`src/rtl/lc3_pkg.sv`:
```
// Shared types and widths for the LC-3 memory unit.
package lc3_pkg;

    localparam int LC3_AW = 16;
    localparam int LC3_DW = 16;

    typedef enum logic [1:0] {
        IDLE    = 2'd0,
        RD_WAIT = 2'd1,
        WR_WAIT = 2'd2,
        ERR     = 2'd3
    } mem_state_t;

endpackage

```
`src/rtl/lc3_timeout_ctr.sv`:
```
// Saturating wait-cycle counter; o_expire marks the last allowed wait cycle.
module lc3_timeout_ctr #(
    parameter int TIMEOUT = 64
) (
    input  logic clk,
    input  logic rst_n,
    input  logic i_clear,
    input  logic i_enable,
    output logic o_expire
);

    localparam int             CW   = $clog2(TIMEOUT);
    localparam logic [CW-1:0]  LAST = CW'(TIMEOUT - 1);

    logic [CW-1:0] r_count;

    // NOTE: sequential state uses non-blocking assignments so every register
    // samples pre-edge values regardless of block evaluation order.
    always_ff @(posedge clk or negedge rst_n) begin
        if (!rst_n) begin
            r_count <= '0;
        end else if (i_clear) begin
            r_count <= '0;
        end else if (i_enable && (r_count != LAST)) begin
            r_count <= r_count + 1'b1;
        end
    end

    assign o_expire = (r_count == LAST);

endmodule

```
`src/rtl/lc3_mem_unit.sv`:
```
// MAR/MDR register pair and req/ack memory sequencer for the LC-3 datapath.
module lc3_mem_unit
    import lc3_pkg::*;
#(
    parameter int              AW       = LC3_AW,
    parameter int              DW       = LC3_DW,
    parameter int              TIMEOUT  = 64,
    parameter logic [DW-1:0]   ERR_DATA = '0
) (
    input  logic          clk,
    input  logic          rst_n,
    input  logic [DW-1:0] bus_in,
    input  logic          ldMAR,
    input  logic          ldMDR,
    input  logic          selMDR,
    input  logic          memWE,
    output logic [DW-1:0] mdr_out,
    output logic          stall,
    output logic          bus_err,
    output logic [AW-1:0] mem_addr,
    output logic [DW-1:0] mem_wdata,
    output logic          mem_req,
    output logic          mem_we,
    input  logic [DW-1:0] mem_rdata,
    input  logic          mem_ack
);

    mem_state_t    r_state;
    logic [AW-1:0] r_mar;
    logic [DW-1:0] r_mdr;
    logic          r_bus_err;
    logic          r_mem_req;
    logic          r_mem_we;

    logic          w_waiting;
    logic          w_expire;

    assign w_waiting = (r_state == RD_WAIT) || (r_state == WR_WAIT);

    lc3_timeout_ctr #(
        .TIMEOUT (TIMEOUT)
    ) u_timeout_ctr (
        .clk      (clk),
        .rst_n    (rst_n),
        .i_clear  (r_state == IDLE),
        .i_enable (w_waiting && !mem_ack),
        .o_expire (w_expire)
    );

    // Bus loads are accepted only in IDLE so MAR/MDR stay stable for memory.
    always_ff @(posedge clk or negedge rst_n) begin
        if (!rst_n) begin
            r_state   <= IDLE;
            r_mar     <= '0;
            r_mdr     <= '0;
            r_bus_err <= 1'b0;
            r_mem_req <= 1'b0;
            r_mem_we  <= 1'b0;
        end else begin
            case (r_state)
                IDLE: begin
                    if (ldMAR)
                        r_mar <= AW'(bus_in);
                    if (ldMDR && !selMDR)
                        r_mdr <= bus_in;
                    if (memWE) begin
                        r_state   <= WR_WAIT;
                        r_mem_req <= 1'b1;
                        r_mem_we  <= 1'b1;
                    end else if (ldMDR && selMDR) begin
                        r_state   <= RD_WAIT;
                        r_mem_req <= 1'b1;
                        r_mem_we  <= 1'b0;
                    end
                end
                RD_WAIT: begin
                    if (mem_ack) begin
                        r_mdr     <= mem_rdata;
                        r_mem_req <= 1'b0;
                        r_state   <= IDLE;
                    end else if (w_expire) begin
                        r_state <= ERR;
                    end
                end
                WR_WAIT: begin
                    if (mem_ack) begin
                        r_mem_req <= 1'b0;
                        r_state   <= IDLE;
                    end else if (w_expire) begin
                        r_state <= ERR;
                    end
                end
                ERR: begin
                    // mem_we still tells which kind of transaction was aborted.
                    r_mem_req <= 1'b0;
                    r_bus_err <= 1'b1;
                    if (!r_mem_we)
                        r_mdr <= ERR_DATA;
                    r_state <= IDLE;
                end
                default: r_state <= IDLE;
            endcase
        end
    end

    assign stall     = (r_state != IDLE);
    assign mdr_out   = r_mdr;
    assign bus_err   = r_bus_err;
    assign mem_addr  = r_mar;
    assign mem_wdata = r_mdr;
    assign mem_req   = r_mem_req;
    assign mem_we    = r_mem_we;

endmodule

```
`config.mk`:
```
export PLATFORM = ihp-sg13g2
export DESIGN_NAME = lc3_mem_unit
export DESIGN_NICKNAME = d
export VERILOG_FILES = /design/src/rtl/lc3_pkg.sv /design/src/rtl/lc3_timeout_ctr.sv /design/src/rtl/lc3_mem_unit.sv
export SDC_FILE = /design/constraint.sdc
export NUM_CORES = 1
export LEC_CHECK = 0
export ABC_AREA = 1
export BUFFER_PORTS_ARGS = -buffer_cell sg13g2_buf_2
export CORE_MARGIN = 25
export CORE_UTILIZATION = 45
export DETAILED_ROUTE_END_ITERATION = 8
export PLACE_DENSITY = 0.76
export SYNTH_ARGS = -nofsm -noshare
export SYNTH_HDL_FRONTEND = slang
export SYNTH_SLANG_ARGS = --single-unit
export TNS_END_PERCENT = 100
```
`constraint.sdc`:
```
create_clock -name clk -period 1.8 [get_ports clk]
set_input_delay 0.09 -clock clk [delete_from_list [all_inputs] [get_ports clk]]
set_output_delay 0.09 -clock clk [all_outputs]
set_load 0.005 [all_outputs]
```
==> results of run 1 <==
==> power groups by stage <==
| stage | Combinational [W] | Clock [W] | Sequential (W) |
|---|---|---|---|
| 5_1_grt | 0.00130 | 0.000464 | 0.00206 |
| 3_3_place_gp | 0.00116 | 0 | 0.00203 |
| 4_1_cts | 0.00119 | 0.000423 | 0.00203 |
| 6_report | 0.00117 | 0.000414 | 0.00202 |
| 3_5_place_dp | 0.00119 | 0 | 0.00204 |
| 2_1_floorplan | 0.000692 | 0 | 0.00201 |
==> path summary, 6_finish.rpt <==
path,slack [ns],cells after the start,end,from
min in group clk,0.06,3,mem_we,memWE
max in group asynchronous,1.27,3,mem_addr[4],rst_n
min,0.06,1,u_timeout_ctr.r_count[3],rst_n
max reg2reg,0.39,7,mdr_out[8],r_state[0]
max,0.39,7,mdr_out[8],r_state[0]
min reg2reg,0.28,1,bus_err,bus_err
==> stage by stage <==
step / area, µm² / utilization [%] / hold slack (ns) / total power, W / setup WS (ns)
6_report: 4507 / 58.38 / 0.06145 / 0.003606 / 0.3947
5_1_grt: 4507 / 58.38 / 0.04219 / 0.003829 / 0.2486
4_1_cts: 4507 / 58.38 / 0.04857 / 0.003642 / 0.3908
3_5_place_dp: 4349 / 56.33 / 0.2815 / 0.003232 / 0.4078
3_3_place_gp: 4349 / 56.33 / 0.2771 / 0.003190 / 0.5208
2_1_floorplan: 3618 / - / 0.1870 / 0.002698 / 0.8894
==> cell usage in the layout (no fill, tap or decap), types with 3 or more instances in the layout <==
cell type / n
sg13g2_buf_2: 90
sg13g2_nand3_1: 10
sg13g2_a22oi_1: 16
sg13g2_buf_4: 9
sg13g2_nand2_1: 38
sg13g2_o21ai_1: 21
sg13g2_dfrbpq_1: 43
sg13g2_buf_1: 19
sg13g2_nand2_2: 4
sg13g2_mux2_1: 16
sg13g2_inv_2: 3
sg13g2_inv_1: 12
==> cell families (layout without fill, tap and decap cells) <==
group	Yosys count	count (layout)	synth area share, %
buf+inv	35	134	8.126
simple gates	62	62	14.25
xor+xnor	2	2	0.8025
compound gates	39	39	10.57
mux	16	16	8.025
flops	43	43	58.23
==> cell type report <==
class / instances / share of cell area (%)
clock inverter: 5 / 0.6039
clock buffer: 9 / 2.899
timing repair buffer: 109 / 21.18
inverter: 11 / 1.570
multi-input combinational: 119 / 27.01
sequential: 43 / 46.74
==> registers in the layout, summed over array words and instances, names as in the netlist <==
name	count
mem_req	1
mem_addr	16
mdr_out	16
bus_err	1
u_timeout_ctr.r_count	6
mem_we	1
r_state	2
==> worst reg2reg max path: stages (launching register included) <==
cell and delay [ns]:
sg13g2_dfrbpq_1 0.24, sg13g2_inv_4 0.06, sg13g2_buf_1 0.13, sg13g2_o21ai_1 0.12, sg13g2_nand3_1 0.24, sg13g2_buf_1 0.20, sg13g2_buf_1 0.16, sg13g2_o21ai_1 0.12
==> routing by layer <==
layer   wire length [µm]  track usage (%)
Metal5                 0                0
Metal2              4082            13.18
Metal3              4378            10.95
Metal4                75           0.1404
==> qor.tcl, run 1 <==
set qor(max_transition_margin_pct) 90.62
set qor(design.portCount) 91
set qor(synthFlopType) {sg13g2_dfrbpq_1}
set qor(instance_count_of_the_mapped_netlist) 197
set qor(critical_path.cell_chain) {inv_4, buf_1, o21ai_1, nand3_1, buf_1, buf_1, o21ai_1}
set qor(synthDistinctLibCells) 24
set qor(holdBufCountCts) 0
set qor(timing.critical_path.required_ns) 1.89
set qor(mappedNetlistArea_um2) 3618
set qor(clock_sinks) 43
set qor(synth_seq_area_share_pct) 58.23
set qor(clk_latency_ns) 0.23
set qor(power-per-cell-area_nw_per_um2) 800.1
set qor(detailed_place_hpwl_um) 7163
set qor(timing.final.crit_share_pct) 78.07
set qor(ir_drop_mv) 5.757
set qor(grt_pass1_wl_um) 12650
set qor(htree_num_levels) 3
set qor(post_synthesis_average_cell_area_um2) 18.37
set qor(critical_path.most_common_cell) {sg13g2_buf_1}
set qor(drv_fanout) 0
set qor(status) {complete, no violations}
set qor(setup_violators_final) 0
set qor(drc_violation_count_after_routing) 0
set qor(fin_tns_setup_ns) 0
set qor(top_post_synthesis_cells_by_count) {sg13g2_dfrbpq_1, sg13g2_nand2_1, sg13g2_o21ai_1, sg13g2_buf_1}
set qor(power_switching_w) 0.0009890
set qor(via_count_of_the_first_global_routing_pass) 1835
set qor(inserted_clock_buffers) 9
set qor(num_antenna_cells) 0
set qor(drtPass1Iterations) 4
set qor(post_route_cells_drive_above_1_share_pct) 37.16
set qor(cts_root_buf) {sg13g2_buf_4}
set qor(rsz0062_at_grt) {no}
set qor(power.share.combinational_pct) 32.4
set qor(timing_max_transition_violations_final) 0
set qor(worst-path-buf-inv) 4
set qor(yosys.cell_count.top_type) {sg13g2_dfrbpq_1}
set qor(placedCellCount) 282
set qor(max_clock_freq_ghz) 0.7116
set qor(p_sw_share_pct) 27.43
set qor(ys_top_cells_by_area) {sg13g2_dfrbpq_1, sg13g2_mux2_1, sg13g2_nand2_1}
set qor(place.port_buffers) 90
set qor(iter_0_drt_violations) 66
set qor(synth.net_count) 236
set qor(cts_post_setup_buffers_inserted) 0
set qor(worstPathArrival_ns) 1.50
set qor(place.gp.congestion) 0.5734
set qor(p_leak_nw) 226.1
set qor(period_needed_ns) 1.405
set qor(grt_usage_pct) 6.013
set qor(max_buffers_root_to_sink) 2
set qor(global_route.overflow_total) 0
set qor(seq_cells_post_synth) 43
set qor(post_drt_via_cell_ratio) 5.655
set qor(timing.setup.critical_path_class) {flop to flop}
set qor(critPathMaxStageDelay_ns) 0.24
set qor(share_seq_of_total_power_pct) 56.1
set qor(hold_class) {primary input to asynchronous set/reset pin}
set qor(n_fill_cell) 425
set qor(critical-path-top-delay-family) {buffers and inverters}
set qor(mean_routed_wirelength_per_cell_um) 28.84
set qor(floorplan.rows) 23
set qor(die_h_um) 139.7
set qor(synth_largest_area_cell) {sg13g2_dfrbpq_1}
set qor(area.growth.synth_to_final_pct) 24.57
set qor(hold_viol) 0
set qor(start_util_pct) 46.86
set qor(cap_violations) 0
set qor(tritoncts_clock_tree) {done}
set qor(antenna_found_initial) 0
set qor(netlist.area_leader.share_pct) 58.23
set qor(worst-slew-pin-transition_ns) 0.2353
set qor(finalNonFillerCells) 296
set qor(cp-start-kind) {flop}
set qor(critical_path_peak_fanout) 8
set qor(final_net_count) 332
set qor(vias) 1674
set qor(wirelength_um) 8536
set qor(internal_power_w) 0.002617
set qor(worst_path_max_delay_cell) {sg13g2_dfrbpq_1}
set qor(grt_max_degree) 9
set qor(die-area_um2) 19510
set qor(clk_transition_reported_paths_ns) 0.05
set qor(area_inside_the_core_boundary_um2) 7720
set qor(clockPowerShare_pct) 11.5
set qor(antenna_violating_nets_post_route) 0
set qor(die_w_um) 139.7
set qor(worst_setup_path_end_kind) {flop}
set qor(taps) 0
set qor(cts-resized-gates) 0
set qor(area_taken_by_multi_input_logic_gates_um2) 1217
set qor(yosysWarningCount) 1
set qor(finClkSkew_ns) 0.006123
set qor(regArea_um2) 2107
Power figures use the tool's default switching activity.
==> run 2, diff against run 1 <==
--- a/config.mk
+++ b/config.mk
@@ -8,9 +8,9 @@
 export ABC_AREA = 1
 export BUFFER_PORTS_ARGS = -buffer_cell sg13g2_buf_2
 export CORE_MARGIN = 25
-export CORE_UTILIZATION = 45
+export CORE_UTILIZATION = 44
 export DETAILED_ROUTE_END_ITERATION = 8
-export PLACE_DENSITY = 0.76
+export PLACE_DENSITY = 0.77
 export SYNTH_ARGS = -nofsm -noshare
 export SYNTH_HDL_FRONTEND = slang
 export SYNTH_SLANG_ARGS = --single-unit
==> constraint.sdc (replaced) <==
create_clock -name clk -period 1.2 [get_ports clk]
set_input_delay 0.06 -clock clk [delete_from_list [all_inputs] [get_ports clk]]
set_output_delay 0.06 -clock clk [all_outputs]
set_load 0.005 [all_outputs]
==> qor.tcl, run 2 (synthesis results as in run 1) <==
set qor(area_inside_the_core_boundary_um2) 7845
set qor(ir_drop_mv) 8.526
set qor(drc_violation_count_after_routing) 0
set qor(hold_viol) 0
set qor(detailed_place_hpwl_um) 7323
set qor(p_leak_nw) 233.0
set qor(worst_setup_path_end_kind) {flop}
set qor(worstPathArrival_ns) 1.18
set qor(inserted_clock_buffers) 9
set qor(antenna_found_initial) 0
set qor(die_w_um) 140.7
set qor(place.port_buffers) 90
set qor(rsz0062_at_grt) {no}
set qor(worst-slew-pin-transition_ns) 0.2368
set qor(timing.critical_path.required_ns) 1.29
set qor(status) {complete, no violations}
set qor(post_route_cells_drive_above_1_share_pct) 38.21
set qor(cap_violations) 0
set qor(final_util_pct) 58.09
set qor(design.portCount) 91
set qor(cts_post_setup_buffers_inserted) 0
set qor(finClkSkew_ns) 0.004668
set qor(vias) 1702
set qor(iter_0_drt_violations) 131
set qor(mean_routed_wirelength_per_cell_um) 29.11
set qor(grt_max_degree) 9
set qor(holdBufCountCts) 0
set qor(power-per-cell-area_nw_per_um2) 1196
set qor(cts-resized-gates) 0
set qor(floorplan.rows) 23
set qor(grt_pass1_wl_um) 12590
set qor(mostFrequentLayoutCell) {sg13g2_buf_2}
set qor(area.growth.synth_to_final_pct) 25.98
set qor(worst_hold_startpoint) {bus_in[13]}
set qor(p_sw_share_pct) 27.25
set qor(top_library_cells_by_usage_in_the_layout_fill_and_taps_aside) {sg13g2_buf_2, sg13g2_dfrbpq_1, sg13g2_nand2_1}
set qor(drv_fanout) 0
set qor(clk_transition_reported_paths_ns) 0.05
set qor(hold_class) {primary input to flop}
set qor(share_seq_of_total_power_pct) 55.6
set qor(timing_max_transition_violations_final) 0
set qor(critical_path_peak_fanout) 7
set qor(via_count_of_the_first_global_routing_pass) 1798
set qor(drtPass1Iterations) 4
set qor(post_drt_via_cell_ratio) 5.654
set qor(clockPowerShare_pct) 11.1
set qor(wirelength_um) 8761
set qor(max_transition_margin_pct) 90.56
set qor(global_route.overflow_total) 0
set qor(place.gp.congestion) 0.5681
set qor(start_util_pct) 46.11
set qor(power.share.combinational_pct) 33.3
set qor(internal_power_w) 0.003965
set qor(timing.final.crit_share_pct) 90.44
set qor(period_needed_ns) 1.085
set qor(max_clock_freq_ghz) 0.9214
set qor(rr_startpoint) {r_state[0]}
set qor(fin_tns_setup_ns) 0
set qor(crit_start) {r_state[0]}
set qor(cts_root_buf) {sg13g2_buf_4}
set qor(die-area_um2) 19790
set qor(antenna_violating_nets_post_route) 0
set qor(total_power_w) 0.005451
set qor(tritoncts_clock_tree) {done}
set qor(grt_usage_pct) 6.038
set qor(clock_sinks) 43
set qor(timing.setup.critical_path_class) {flop to flop}
set qor(clk_latency_ns) 0.22
set qor(power_switching_w) 0.001486
set qor(taps) 0
set qor(num_antenna_cells) 0
set qor(setup_violators_final) 0
set qor(htree_num_levels) 3
set qor(max_buffers_root_to_sink) 2
set qor(die_h_um) 140.7
set qor(final_net_count) 337
set qor(cp-start-kind) {flop}
run 2: cell types whose count changed in the layout (fill, tap and decap cells not counted):
cell / previous run / this run
sg13g2_buf_2: 90 / 94
sg13g2_buf_4: 9 / 10
run 2: routing by layer:
| layer | vias to the layer above | wire length, µm | GRT usage [%] |
|---|---|---|---|
| Metal3 | 32 | 3941 | 9.519 |
| Metal5 | - | 0 | 0 |
| Metal1 | 894 | - | - |
| Metal4 | 0 | 210 | 0.1177 |
| Metal2 | 776 | 4610 | 15.18 |
run 2: worst max-delay path: stages, from the launching register on:
cell             delay (ns)
sg13g2_dfrbpq_1        0.25
sg13g2_inv_4           0.06
sg13g2_o21ai_1         0.09
sg13g2_nand3_1         0.20
sg13g2_buf_4           0.15
sg13g2_buf_2           0.10
sg13g2_o21ai_1         0.10
run 2: final timing paths:
kind                            cells after the start  slack [ns]                  endpoint
worst min-delay path                                2        0.03              mem_addr[13]
worst max register to register                      6        0.11                mdr_out[5]
max in group asynchronous                           3        0.79                mdr_out[3]
worst min register to register                      1        0.29                   bus_err
worst max-delay path                                6        0.11                mdr_out[5]
min in group asynchronous                           1        0.06  u_timeout_ctr.r_count[1]
run 2: per-stage QoR:
step	worst slack [ns]	area [µm²]	cells	hold slack, ns
final	0.1147	4558	301	0.02984
after detailed placement	0.1104	4398	287	0.2616
after global routing	0.02174	4558	301	0.01165
after floorplan	0.2894	3618	197	0.1570
after global placement	0.1588	4398	287	0.2627
after CTS	0.09487	4556	301	0.01632
run 2: area by class of cell:
type / instances / area [µm²]
Sequential cell: 43 / 2107
Multi-Input combinational cell: 119 / 1217
Inverter: 11 / 70.76
Fill cell: 426 / 3288
Clock buffer: 9 / 130.6
Clock inverter: 5 / 27.22
Timing Repair Buffer: 114 / 1005
run 2: power by group through the flow:
stage | clock, W | sequential (W) | combinational (W)
3_3_place_gp | 0 | 0.00304 | 0.00179
6_report | 0.000605 | 0.00303 | 0.00182
2_1_floorplan | 0 | 0.00301 | 0.00104
4_1_cts | 0.000622 | 0.00304 | 0.00185
3_5_place_dp | 0 | 0.00305 | 0.00185
5_1_grt | 0.000673 | 0.00309 | 0.00202
==> run 3, diff against run 2 <==
--- a/config.mk
+++ b/config.mk
@@ -10,7 +10,7 @@
 export CORE_MARGIN = 25
 export CORE_UTILIZATION = 44
 export DETAILED_ROUTE_END_ITERATION = 8
-export PLACE_DENSITY = 0.77
+export PLACE_DENSITY = 0.82
 export SYNTH_ARGS = -nofsm -noshare
 export SYNTH_HDL_FRONTEND = slang
 export SYNTH_SLANG_ARGS = --single-unit
==> qor.tcl, run 3 (synthesis results as in run 1) <==
set qor(status) {complete, no violations}
set qor(area_taken_by_multi_input_logic_gates_um2) 1217
set qor(iter_0_drt_violations) 105
set qor(detailed_place_hpwl_um) 7055
set qor(postLayoutCellArea_um2) 4572
set qor(worst_hold_startpoint) {bus_in[0]}
set qor(num_antenna_cells) 0
set qor(n_fill_cell) 431
set qor(max_transition_margin_pct) 93.49
set qor(grt_usage_pct) 5.843
set qor(wirelength_um) 8522
set qor(min_delay_path_depth) 2
set qor(power.share.combinational_pct) 33.3
set qor(clock_sinks) 43
set qor(timing.final.crit_share_pct) 86.96
set qor(worst-slew-pin-transition_ns) 0.1632
set qor(die_w_um) 140.7
set qor(worstPathArrival_ns) 1.14
set qor(clockPowerShare_pct) 11.2
set qor(antenna_found_initial) 0
set qor(drtPass1Iterations) 4
set qor(hold_viol) 0
set qor(tritoncts_clock_tree) {done}
set qor(start_util_pct) 46.11
set qor(grt_pass1_wl_um) 12280
set qor(timing.setup.critical_path_class) {flop to flop}
set qor(global_route.overflow_total) 0
set qor(cap_violations) 0
set qor(worst-path-buf-inv) 3
set qor(post_drt_via_cell_ratio) 5.564
set qor(htree_num_levels) 3
set qor(internal_power_w) 0.003961
set qor(clk_transition_reported_paths_ns) 0.05
set qor(final_util_pct) 58.28
set qor(critical_path_peak_fanout) 8
set qor(share_seq_of_total_power_pct) 55.5
set qor(clk_latency_ns) 0.22
set qor(period_needed_ns) 1.044
set qor(setup_violators_final) 0
set qor(max_clock_freq_ghz) 0.9583
set qor(rr_startpoint) {r_state[0]}
set qor(cell_count_along_the_critical_path) 8
set qor(cts-resized-gates) 0
set qor(timing.critical_path.required_ns) 1.29
set qor(max_buffers_root_to_sink) 2
set qor(place_area_um2) 4414
set qor(grt_max_degree) 9
set qor(antenna_violating_nets_post_route) 0
set qor(cts_root_buf) {sg13g2_buf_4}
set qor(power_switching_w) 0.001486
set qor(worst_path_max_delay_cell) {sg13g2_dfrbpq_1}
set qor(finClkSkew_ns) 0.004242
set qor(hold-path-endpoint) {mem_addr[0]}
set qor(critical_path.cell_chain) {inv_4, nor2_2, nand2_1, nand3_1, buf_1, buf_1, nand2_1, o21ai_1}
set qor(die_h_um) 140.7
set qor(floorplan.rows) 23
set qor(place.port_buffers) 90
set qor(ir_drop_mv) 9.797
set qor(p_sw_share_pct) 27.28
set qor(worst_r2r_endpoint) {mdr_out[9]}
set qor(die-area_um2) 19790
set qor(regArea_um2) 2107
set qor(power-per-cell-area_nw_per_um2) 1191
set qor(place.gp.congestion) 0.5645
set qor(vias) 1686
set qor(cts_post_setup_buffers_inserted) 0
set qor(crit_start) {r_state[0]}
set qor(post_route_cells_drive_above_1_share_pct) 37.95
set qor(p_leak_nw) 232.5
set qor(design.portCount) 91
set qor(worst_setup_path_end_kind) {flop}
set qor(drc_violation_count_after_routing) 0
set qor(worstRegToRegCells) 8
set qor(critical-path-top-delay-family) {buffers and inverters}
set qor(critPathMaxStageDelay_ns) 0.24
set qor(taps) 0
set qor(fin_tns_setup_ns) 0
set qor(drv_fanout) 0
set qor(area_inside_the_core_boundary_um2) 7845
set qor(final_net_count) 339
set qor(timing_max_transition_violations_final) 0
set qor(rsz0062_at_grt) {no}
set qor(r2r_setup_slack_ns) 0.16
set qor(area.growth.synth_to_final_pct) 26.38
set qor(mean_routed_wirelength_per_cell_um) 28.13
set qor(mostFrequentLayoutCell) {sg13g2_buf_2}
set qor(hold_class) {primary input to flop}
set qor(inserted_clock_buffers) 9
set qor(cp-start-kind) {flop}
set qor(via_count_of_the_first_global_routing_pass) 1762
set qor(holdBufCountCts) 0
set qor(top_library_cells_by_usage_in_the_layout_fill_and_taps_aside) {sg13g2_buf_2, sg13g2_dfrbpq_1, sg13g2_nand2_1}
## run 3: layer usage
metal   up-vias  share of wire, %  track usage (%)  wire length [µm]
Metal1      902                 -                -                 -
Metal2      762                55            14.76              4646
Metal3       22                44            9.249              3732
Metal4        0               1.7                0               144
Metal5        -                 0                0                 0
## run 3: how the worst max path moves through the flow
stage / end / slack, ns
2_1_floorplan: mdr_out[10] / 0.29
4_1_cts: mdr_out[14] / 0.14
3_3_place_gp: u_timeout_ctr.r_count[2] / 0.20
5_1_grt: mdr_out[5] / 0.03
3_5_place_dp: mdr_out[14] / 0.16
6_report: mdr_out[9] / 0.16
## run 3: area by class of cell
cell class	instances	share of cell area, %
repair buffers	116	22.30
flip-flops and latches	43	46.07
clock buffers	9	2.857
clock inverters	5	0.5952
inverters	11	1.548
multi-input cells	119	26.63
## run 3: power groups by stage
stage	logic, W	registers [W]	clock network [W]
finish	0.00181	0.00302	0.000610
global route	0.00203	0.00308	0.000681
CTS	0.00186	0.00303	0.000624
detailed placement	0.00185	0.00305	0
global placement	0.00180	0.00304	0
floorplan	0.00104	0.00301	0
## run 3: worst register-to-register path, stage delays in order, from the launching register on
cell and delay (ns):
sg13g2_dfrbpq_1 0.24, sg13g2_inv_4 0.05, sg13g2_nor2_2 0.06, sg13g2_nand2_1 0.05, sg13g2_nand3_1 0.04, sg13g2_buf_1 0.14
sg13g2_buf_1 0.18, sg13g2_nand2_1 0.08, sg13g2_o21ai_1 0.05
## run 3: per-stage QoR
| step | std cells | power (W) | hold WS [ns] | worst slack [ns] |
|---|---|---|---|---|
| floorplan | 197 | 0.004047 | 0.1570 | 0.2894 |
| global placement | 289 | 0.004840 | 0.2618 | 0.2047 |
| detailed placement | 289 | 0.004899 | 0.2619 | 0.1577 |
| CTS | 303 | 0.005514 | 0.02291 | 0.1422 |
| global route | 303 | 0.005795 | 0.01604 | 0.03097 |
| finish | 303 | 0.005447 | 0.03306 | 0.1565 |
